<file path="config.mk">
export PLATFORM = ihp-sg13g2
export DESIGN_NAME = axi_lite_master_arbiter
export DESIGN_NICKNAME = d
export VERILOG_FILES = /design/src/rtl/axi_lite_master_arbiter.sv
export SDC_FILE = /design/constraint.sdc
export NUM_CORES = 1
export LEC_CHECK = 0
export BUFFER_PORTS_ARGS = -buffer_cell sg13g2_buf_2
export CELL_PAD_IN_SITES_DETAIL_PLACEMENT = 0
export CELL_PAD_IN_SITES_GLOBAL_PLACEMENT = 1
export CORE_MARGIN = 22
export CORE_UTILIZATION = 41
export CTS_CLUSTER_SIZE = 8
export DETAILED_ROUTE_END_ITERATION = 10
export PLACE_DENSITY_LB_ADDON = 0.1
export SLEW_MARGIN = 20
export SYNTH_ARGS = -nofsm -noshare
export SYNTH_HDL_FRONTEND = slang
export SYNTH_SLANG_ARGS = --single-unit
</file>
<file path="constraint.sdc">
create_clock -name M_AXI_LITE_ACLK -period 5.59 [get_ports M_AXI_LITE_ACLK]
set_clock_uncertainty 0.2 [all_clocks]
set_input_delay 0.2795 -clock M_AXI_LITE_ACLK [delete_from_list [all_inputs] [get_ports M_AXI_LITE_ACLK]]
set_output_delay 0.2795 -clock M_AXI_LITE_ACLK [all_outputs]
set_load 0.01 [all_outputs]
</file>
<file path="src/rtl/axi_lite_master_arbiter.sv">
// axi_lite_master_arbiter
// Shares one AXI4-Lite master port between two simple requesters. One
// transaction is outstanding at a time; results are kept per requester.
// Optional build macro: AXI_ARB_FIXED_PRIO_EN -- when defined, requester 0
// always wins a tie; when undefined, ties are resolved round-robin.
module axi_lite_master_arbiter #(
  parameter int C_ADDR_WIDTH = 32,
  parameter int C_DATA_WIDTH = 32
) (
  input  logic                      M_AXI_LITE_ACLK,
  input  logic                      M_AXI_LITE_ARESET,
  // requester 0
  input  logic                      REQ0_VALID,
  output logic                      REQ0_READY,
  input  logic                      REQ0_WE,
  input  logic [C_ADDR_WIDTH-1:0]   REQ0_ADDR,
  input  logic [C_DATA_WIDTH-1:0]   REQ0_WDATA,
  input  logic [C_DATA_WIDTH/8-1:0] REQ0_WSTRB,
  output logic                      REQ0_DONE,
  output logic [C_DATA_WIDTH-1:0]   REQ0_RDATA,
  output logic [1:0]                REQ0_RESP,
  // requester 1
  input  logic                      REQ1_VALID,
  output logic                      REQ1_READY,
  input  logic                      REQ1_WE,
  input  logic [C_ADDR_WIDTH-1:0]   REQ1_ADDR,
  input  logic [C_DATA_WIDTH-1:0]   REQ1_WDATA,
  input  logic [C_DATA_WIDTH/8-1:0] REQ1_WSTRB,
  output logic                      REQ1_DONE,
  output logic [C_DATA_WIDTH-1:0]   REQ1_RDATA,
  output logic [1:0]                REQ1_RESP,
  // AXI4-Lite write address channel
  output logic [C_ADDR_WIDTH-1:0]   M_AXI_LITE_AWADDR,
  output logic [2:0]                M_AXI_LITE_AWPROT,
  output logic                      M_AXI_LITE_AWVALID,
  input  logic                      M_AXI_LITE_AWREADY,
  // AXI4-Lite write data channel
  output logic [C_DATA_WIDTH-1:0]   M_AXI_LITE_WDATA,
  output logic [C_DATA_WIDTH/8-1:0] M_AXI_LITE_WSTRB,
  output logic                      M_AXI_LITE_WVALID,
  input  logic                      M_AXI_LITE_WREADY,
  // AXI4-Lite write response channel
  input  logic [1:0]                M_AXI_LITE_BRESP,
  input  logic                      M_AXI_LITE_BVALID,
  output logic                      M_AXI_LITE_BREADY,
  // AXI4-Lite read address channel
  output logic [C_ADDR_WIDTH-1:0]   M_AXI_LITE_ARADDR,
  output logic [2:0]                M_AXI_LITE_ARPROT,
  output logic                      M_AXI_LITE_ARVALID,
  input  logic                      M_AXI_LITE_ARREADY,
  // AXI4-Lite read data channel
  input  logic [C_DATA_WIDTH-1:0]   M_AXI_LITE_RDATA,
  input  logic [1:0]                M_AXI_LITE_RRESP,
  input  logic                      M_AXI_LITE_RVALID,
  output logic                      M_AXI_LITE_RREADY,
  // status
  output logic                      BUSY,
  output logic                      GRANT
);

  typedef enum logic [2:0] {
    IDLE    = 3'd0,
    WR_REQ  = 3'd1,
    WR_RESP = 3'd2,
    RD_REQ  = 3'd3,
    RD_DATA = 3'd4,
    CMPL    = 3'd5
  } state_t;

  state_t state, next_state;

  logic                      winner;
  logic                      accept;
  logic                      sel_we;
  logic [C_ADDR_WIDTH-1:0]   sel_addr;
  logic [C_DATA_WIDTH-1:0]   sel_wdata;
  logic [C_DATA_WIDTH/8-1:0] sel_wstrb;

  logic [C_ADDR_WIDTH-1:0]   addr_q;
  logic [C_DATA_WIDTH-1:0]   wdata_q;
  logic [C_DATA_WIDTH/8-1:0] wstrb_q;
  logic                      grant_q;
  logic                      aw_done_q;
  logic                      w_done_q;
  logic [C_DATA_WIDTH-1:0]   rdata0_q;
  logic [C_DATA_WIDTH-1:0]   rdata1_q;
  logic [1:0]                resp0_q;
  logic [1:0]                resp1_q;

  logic aw_hs;
  logic w_hs;

`ifndef AXI_ARB_FIXED_PRIO_EN
  logic rr_prio_q;
`endif

  // Arbitration: a lone requester wins; a tie goes to the priority holder.
  always_comb begin
    winner = 1'b0;
    if (REQ0_VALID && REQ1_VALID) begin
`ifdef AXI_ARB_FIXED_PRIO_EN
      winner = 1'b0;
`else
      winner = rr_prio_q;
`endif
    end else if (REQ1_VALID) begin
      winner = 1'b1;
    end
  end

  assign accept    = (state == IDLE) && (REQ0_VALID || REQ1_VALID) && !M_AXI_LITE_ARESET;
  assign sel_we    = winner ? REQ1_WE    : REQ0_WE;
  assign sel_addr  = winner ? REQ1_ADDR  : REQ0_ADDR;
  assign sel_wdata = winner ? REQ1_WDATA : REQ0_WDATA;
  assign sel_wstrb = winner ? REQ1_WSTRB : REQ0_WSTRB;

  assign aw_hs = M_AXI_LITE_AWVALID && M_AXI_LITE_AWREADY;
  assign w_hs  = M_AXI_LITE_WVALID  && M_AXI_LITE_WREADY;

  // State register; reset abandons any transaction in flight.
  always_ff @(posedge M_AXI_LITE_ACLK or posedge M_AXI_LITE_ARESET) begin
    if (M_AXI_LITE_ARESET) begin
      state <= IDLE;
    end else begin
      state <= next_state;
    end
  end

  // Next-state logic: walk the AXI channels for the accepted transaction.
  always_comb begin
    next_state = state;
    unique case (state)
      IDLE:    if (accept) next_state = sel_we ? WR_REQ : RD_REQ;
      WR_REQ:  if ((aw_done_q || aw_hs) && (w_done_q || w_hs)) next_state = WR_RESP;
      WR_RESP: if (M_AXI_LITE_BVALID) next_state = CMPL;
      RD_REQ:  if (M_AXI_LITE_ARREADY) next_state = RD_DATA;
      RD_DATA: if (M_AXI_LITE_RVALID) next_state = CMPL;
      CMPL:    next_state = IDLE;
      default: next_state = IDLE;
    endcase
  end

  // Output decode from the current state and the per-channel completion flags.
  always_comb begin
    REQ0_READY         = accept && !winner;
    REQ1_READY         = accept && winner;
    REQ0_DONE          = (state == CMPL) && !grant_q;
    REQ1_DONE          = (state == CMPL) && grant_q;
    M_AXI_LITE_AWVALID = (state == WR_REQ) && !aw_done_q;
    M_AXI_LITE_WVALID  = (state == WR_REQ) && !w_done_q;
    M_AXI_LITE_BREADY  = (state == WR_RESP);
    M_AXI_LITE_ARVALID = (state == RD_REQ);
    M_AXI_LITE_RREADY  = (state == RD_DATA);
    BUSY               = (state != IDLE);
  end

  assign M_AXI_LITE_AWADDR = addr_q;
  assign M_AXI_LITE_ARADDR = addr_q;
  assign M_AXI_LITE_WDATA  = wdata_q;
  assign M_AXI_LITE_WSTRB  = wstrb_q;
  assign M_AXI_LITE_AWPROT = 3'b000;
  assign M_AXI_LITE_ARPROT = 3'b000;
  assign GRANT             = grant_q;
  assign REQ0_RDATA        = rdata0_q;
  assign REQ1_RDATA        = rdata1_q;
  assign REQ0_RESP         = resp0_q;
  assign REQ1_RESP         = resp1_q;

  // Latch the accepted request so the bus stays stable while the requester moves on.
  always_ff @(posedge M_AXI_LITE_ACLK or posedge M_AXI_LITE_ARESET) begin
    if (M_AXI_LITE_ARESET) begin
      addr_q    <= '0;
      wdata_q   <= '0;
      wstrb_q   <= '0;
      grant_q   <= 1'b0;
      aw_done_q <= 1'b0;
      w_done_q  <= 1'b0;
    end else begin
      if (accept) begin
        addr_q    <= sel_addr;
        wdata_q   <= sel_wdata;
        wstrb_q   <= sel_wstrb;
        grant_q   <= winner;
        aw_done_q <= 1'b0;
        w_done_q  <= 1'b0;
      end else begin
        if (aw_hs) aw_done_q <= 1'b1;
        if (w_hs)  w_done_q  <= 1'b1;
      end
    end
  end

  // Capture slave responses into the owner's result registers; writes leave read data alone.
  always_ff @(posedge M_AXI_LITE_ACLK or posedge M_AXI_LITE_ARESET) begin
    if (M_AXI_LITE_ARESET) begin
      rdata0_q <= '0;
      rdata1_q <= '0;
      resp0_q  <= 2'b00;
      resp1_q  <= 2'b00;
    end else if (state == WR_RESP && M_AXI_LITE_BVALID) begin
      if (grant_q) resp1_q <= M_AXI_LITE_BRESP;
      else         resp0_q <= M_AXI_LITE_BRESP;
    end else if (state == RD_DATA && M_AXI_LITE_RVALID) begin
      if (grant_q) begin
        rdata1_q <= M_AXI_LITE_RDATA;
        resp1_q  <= M_AXI_LITE_RRESP;
      end else begin
        rdata0_q <= M_AXI_LITE_RDATA;
        resp0_q  <= M_AXI_LITE_RRESP;
      end
    end
  end

`ifndef AXI_ARB_FIXED_PRIO_EN
  // Round-robin pointer: after every acceptance the other requester owns the next tie.
  always_ff @(posedge M_AXI_LITE_ACLK or posedge M_AXI_LITE_ARESET) begin
    if (M_AXI_LITE_ARESET) begin
      rr_prio_q <= 1'b0;
    end else if (accept) begin
      rr_prio_q <= !winner;
    end
  end
`endif

endmodule

</file>
==> run metrics <==
outcome=finished, violations left; failing checks=max-fanout violations; Main synth FF type=dfrbpq_1; HP Class=in -> reg; Startpoint Class=register; data arrival time of the critical path=2.14 ns; max_cap viols=0; Synth Register Bits=143; multi-input logic area=4190 um^2; largest area contributor in the netlist=dfrbpq_1; Total GRT Usage=9.60%; Metal4 Use GR=0.0750%; initial antenna violation count=0; first-pass GRT wire length=49.7 mm; Metal4 Routed Length=336 um; Leak=840 nW; hold path startpoint=REQ0_WDATA[16]; fin. max-slew vios=0; Top Usage Layer GRT=Metal2; reg2reg end=M_AXI_LITE_ARADDR[27]; hold depth=3; Peak VDD IR=3.14 mV; dpl hpwl=27.0 mm; kind of critical path=reg -> reg; Clock Tree Root=buf_8; Final ANT Viol Nets=0; Die Wd=216 um; Port Buffers=361; Placed Cells=824; r2r setup slk=3.50 ns; residual DRC count=0; Yosys cell types=27; Metal3 routed WL=15.1 mm; fin nets=1,211; FMAX=0.479 GHz; RSZ-0062 raised after global routing=false; die area=46,800 um^2; 1st-iter DRT viols=208; WL final=34.1 mm; WL/cell=32.8 um; die boundary height=216 um; Mapped Area=12,200 um^2; Avg Inst Size Synth=25.8 um^2; top cells by area, synth=dfrbpq_1 (57%), mux2_1 (30%), buf_16 (2.6%); post-synthesis sequential area ratio=57.5%; CTS Sinks=143; CTS max path bufs=3; clk slew on worst S/H paths=0.03 ns; Post-Syn Instances=472; share of layout cells above drive strength 1=40.1%; Clock Latency Late Sink=0.37 ns; routing usage on Metal3=15.2%; setup violators final=0; pwr dens=250 nW/um^2; final period utilization=37.3%; fin crit period=2.09 ns; vias in the first global route=6,276; Worst EP required=5.64 ns; largest net degree at the start of global routing=17; top-area cell type share of the netlist area=57.5%; max-fanout violation count=1; H-Tree Depth=5; Max FO, Critical Path=8; Setup TNS=0 ns; Worst Setup End Kind=register; pin slew with the least headroom to its limit=0.257 ns; GR Util Metal2=24.2%; CTS tree=done; Ports=368; Fin. Hold Viols=0; via count=5,500; register area=7010 um^2; Metal2 Wirelength=18.7 mm; total gr overflow=0; # diodes=0; Synth warnings=1; Tapcell Cnt=0; row count=45; TritonRoute pass-1 iters=4; Hold EP=M_AXI_LITE_WDATA[16]; reg-to-reg critical path startpoint=rr_prio_q; Placer Congestion=0.638; initial core utilization=41.7%; setup bufs post-CTS=0; FILL cells=1,339; worst-case reg-to-reg path depth=7; P&R area growth vs syn=56.0%; Core Footprint=29,200 um^2; via density per instance=5.28; Max-slew headroom=89.7%; final std cells w/o fill=1,041; CTS buffer count=49
[sequential cells by signal, indices dropped and copies added, names as in the netlist]
signal and cells:
state 3, aw_done_q 1, REQ0_RDATA 32, REQ1_RESP 2
REQ0_RESP 2, w_done_q 1, rr_prio_q 1, M_AXI_LITE_ARADDR 32
M_AXI_LITE_WSTRB 4, GRANT 1, M_AXI_LITE_WDATA 32, REQ1_RDATA 32
[worst max path at each step]
| stage | startpoint | to | slack [ns] | cells after the start |
|---|---|---|---|---|
| floorplan | M_AXI_LITE_ARESET | REQ0_READY | 2.02 | 6 |
| global placement | M_AXI_LITE_ARESET | M_AXI_LITE_ARADDR[7] | 3.51 | 8 |
| detailed placement | M_AXI_LITE_ARESET | M_AXI_LITE_ARADDR[14] | 3.43 | 8 |
| CTS | rr_prio_q | M_AXI_LITE_ARADDR[22] | 3.50 | 7 |
| global route | rr_prio_q | M_AXI_LITE_WDATA[11] | 3.38 | 7 |
| finish | rr_prio_q | M_AXI_LITE_ARADDR[27] | 3.50 | 7 |
[repair_timing]
item	in CTS	in global routing
gates resized for setup	0	0
hold buffers	148	5
endpoints found under the hold margin	128	5
[Yosys cell counts, types with 3 or more instances]
| library cell | number |
|---|---|
| nor2_1 | 9 |
| or2_1 | 4 |
| o21ai_1 | 7 |
| buf_16 | 7 |
| a21oi_1 | 7 |
| buf_8 | 11 |
| buf_2 | 8 |
| dfrbpq_1 | 143 |
| nand2b_1 | 4 |
| mux2_1 | 203 |
| a22oi_1 | 3 |
| buf_1 | 39 |
| and2_1 | 3 |
| inv_1 | 6 |
[power breakdown]
part	switching (mW)	total (mW)	internal, mW
Clock	0.362	1.22	0.855
Combinational	0.540	1.30	0.758
Sequential	0.201	2.23	2.03
[metal layers]
layer	part of all wire [%]	vias up
Metal2	55	2585
Metal1	-	2864
Metal5	0	-
Metal3	44	51
Metal4	0.98	0
[critical path, stage by stage (launching register included)]
cell,delay (ns)
dfrbpq_1,0.17
o21ai_1,0.13
buf_1,0.23
buf_1,0.25
buf_1,0.27
mux2_1,0.22
dlygate4sd3_1,0.39
mux2_1,0.11
[logic make-up (layout without fill, tap and decap cells)]
logic type	count (synthesis)	count (layout)	share of synthesized area, %
mux	203	203	30.2
flops	143	143	57.5
buf+inv	73	637	8.10
simple gates	33	33	2.61
compound gates	19	19	1.52
other cells	1	6	0.0596
[area by class of cell]
| cell class | instances | share of cell area (%) |
|---|---|---|
| Sequential cell | 143 | 36.8 |
| Timing Repair Buffer | 566 | 32.4 |
| Multi-Input combinational cell | 255 | 22.0 |
| Clock buffer | 49 | 7.91 |
| Clock inverter | 15 | 0.429 |
| Tie cell | 6 | 0.229 |
| Inverter | 7 | 0.210 |
[through the flow]
step / utilization, % / area (um^2) / hold WS (ns) / setup WS, ns / power (mW)
6_report: 65.0 / 19000 / 0.00709 / 3.50 / 4.75
4_1_cts: 64.8 / 18900 / 0.0000908 / 3.50 / 4.77
3_5_place_dp: 51.1 / 14900 / 0.0907 / 3.43 / 3.45
5_1_grt: 65.0 / 19000 / 0.000754 / 3.38 / 4.95
2_1_floorplan: - / 12200 / 0.0712 / 2.02 / 2.89
3_3_place_gp: 51.1 / 14900 / 0.0873 / 3.51 / 3.44
[cell usage in the layout, fill, tap and decap left out, drive strengths merged]
cell type    instances
tielo                6
a21o                 2
a22oi                3
nand4                1
inv                 22
o21ai                7
buf                462
dlygate4sd3        153
and3                 2
dfrbpq             143
nand2b               6
nand3b               1
nor2b                4
nand3                1
or2                  5
a21oi                7
nor2                10
mux2               203
and2                 3
Note: power is estimated with default switching activity, not from simulation.
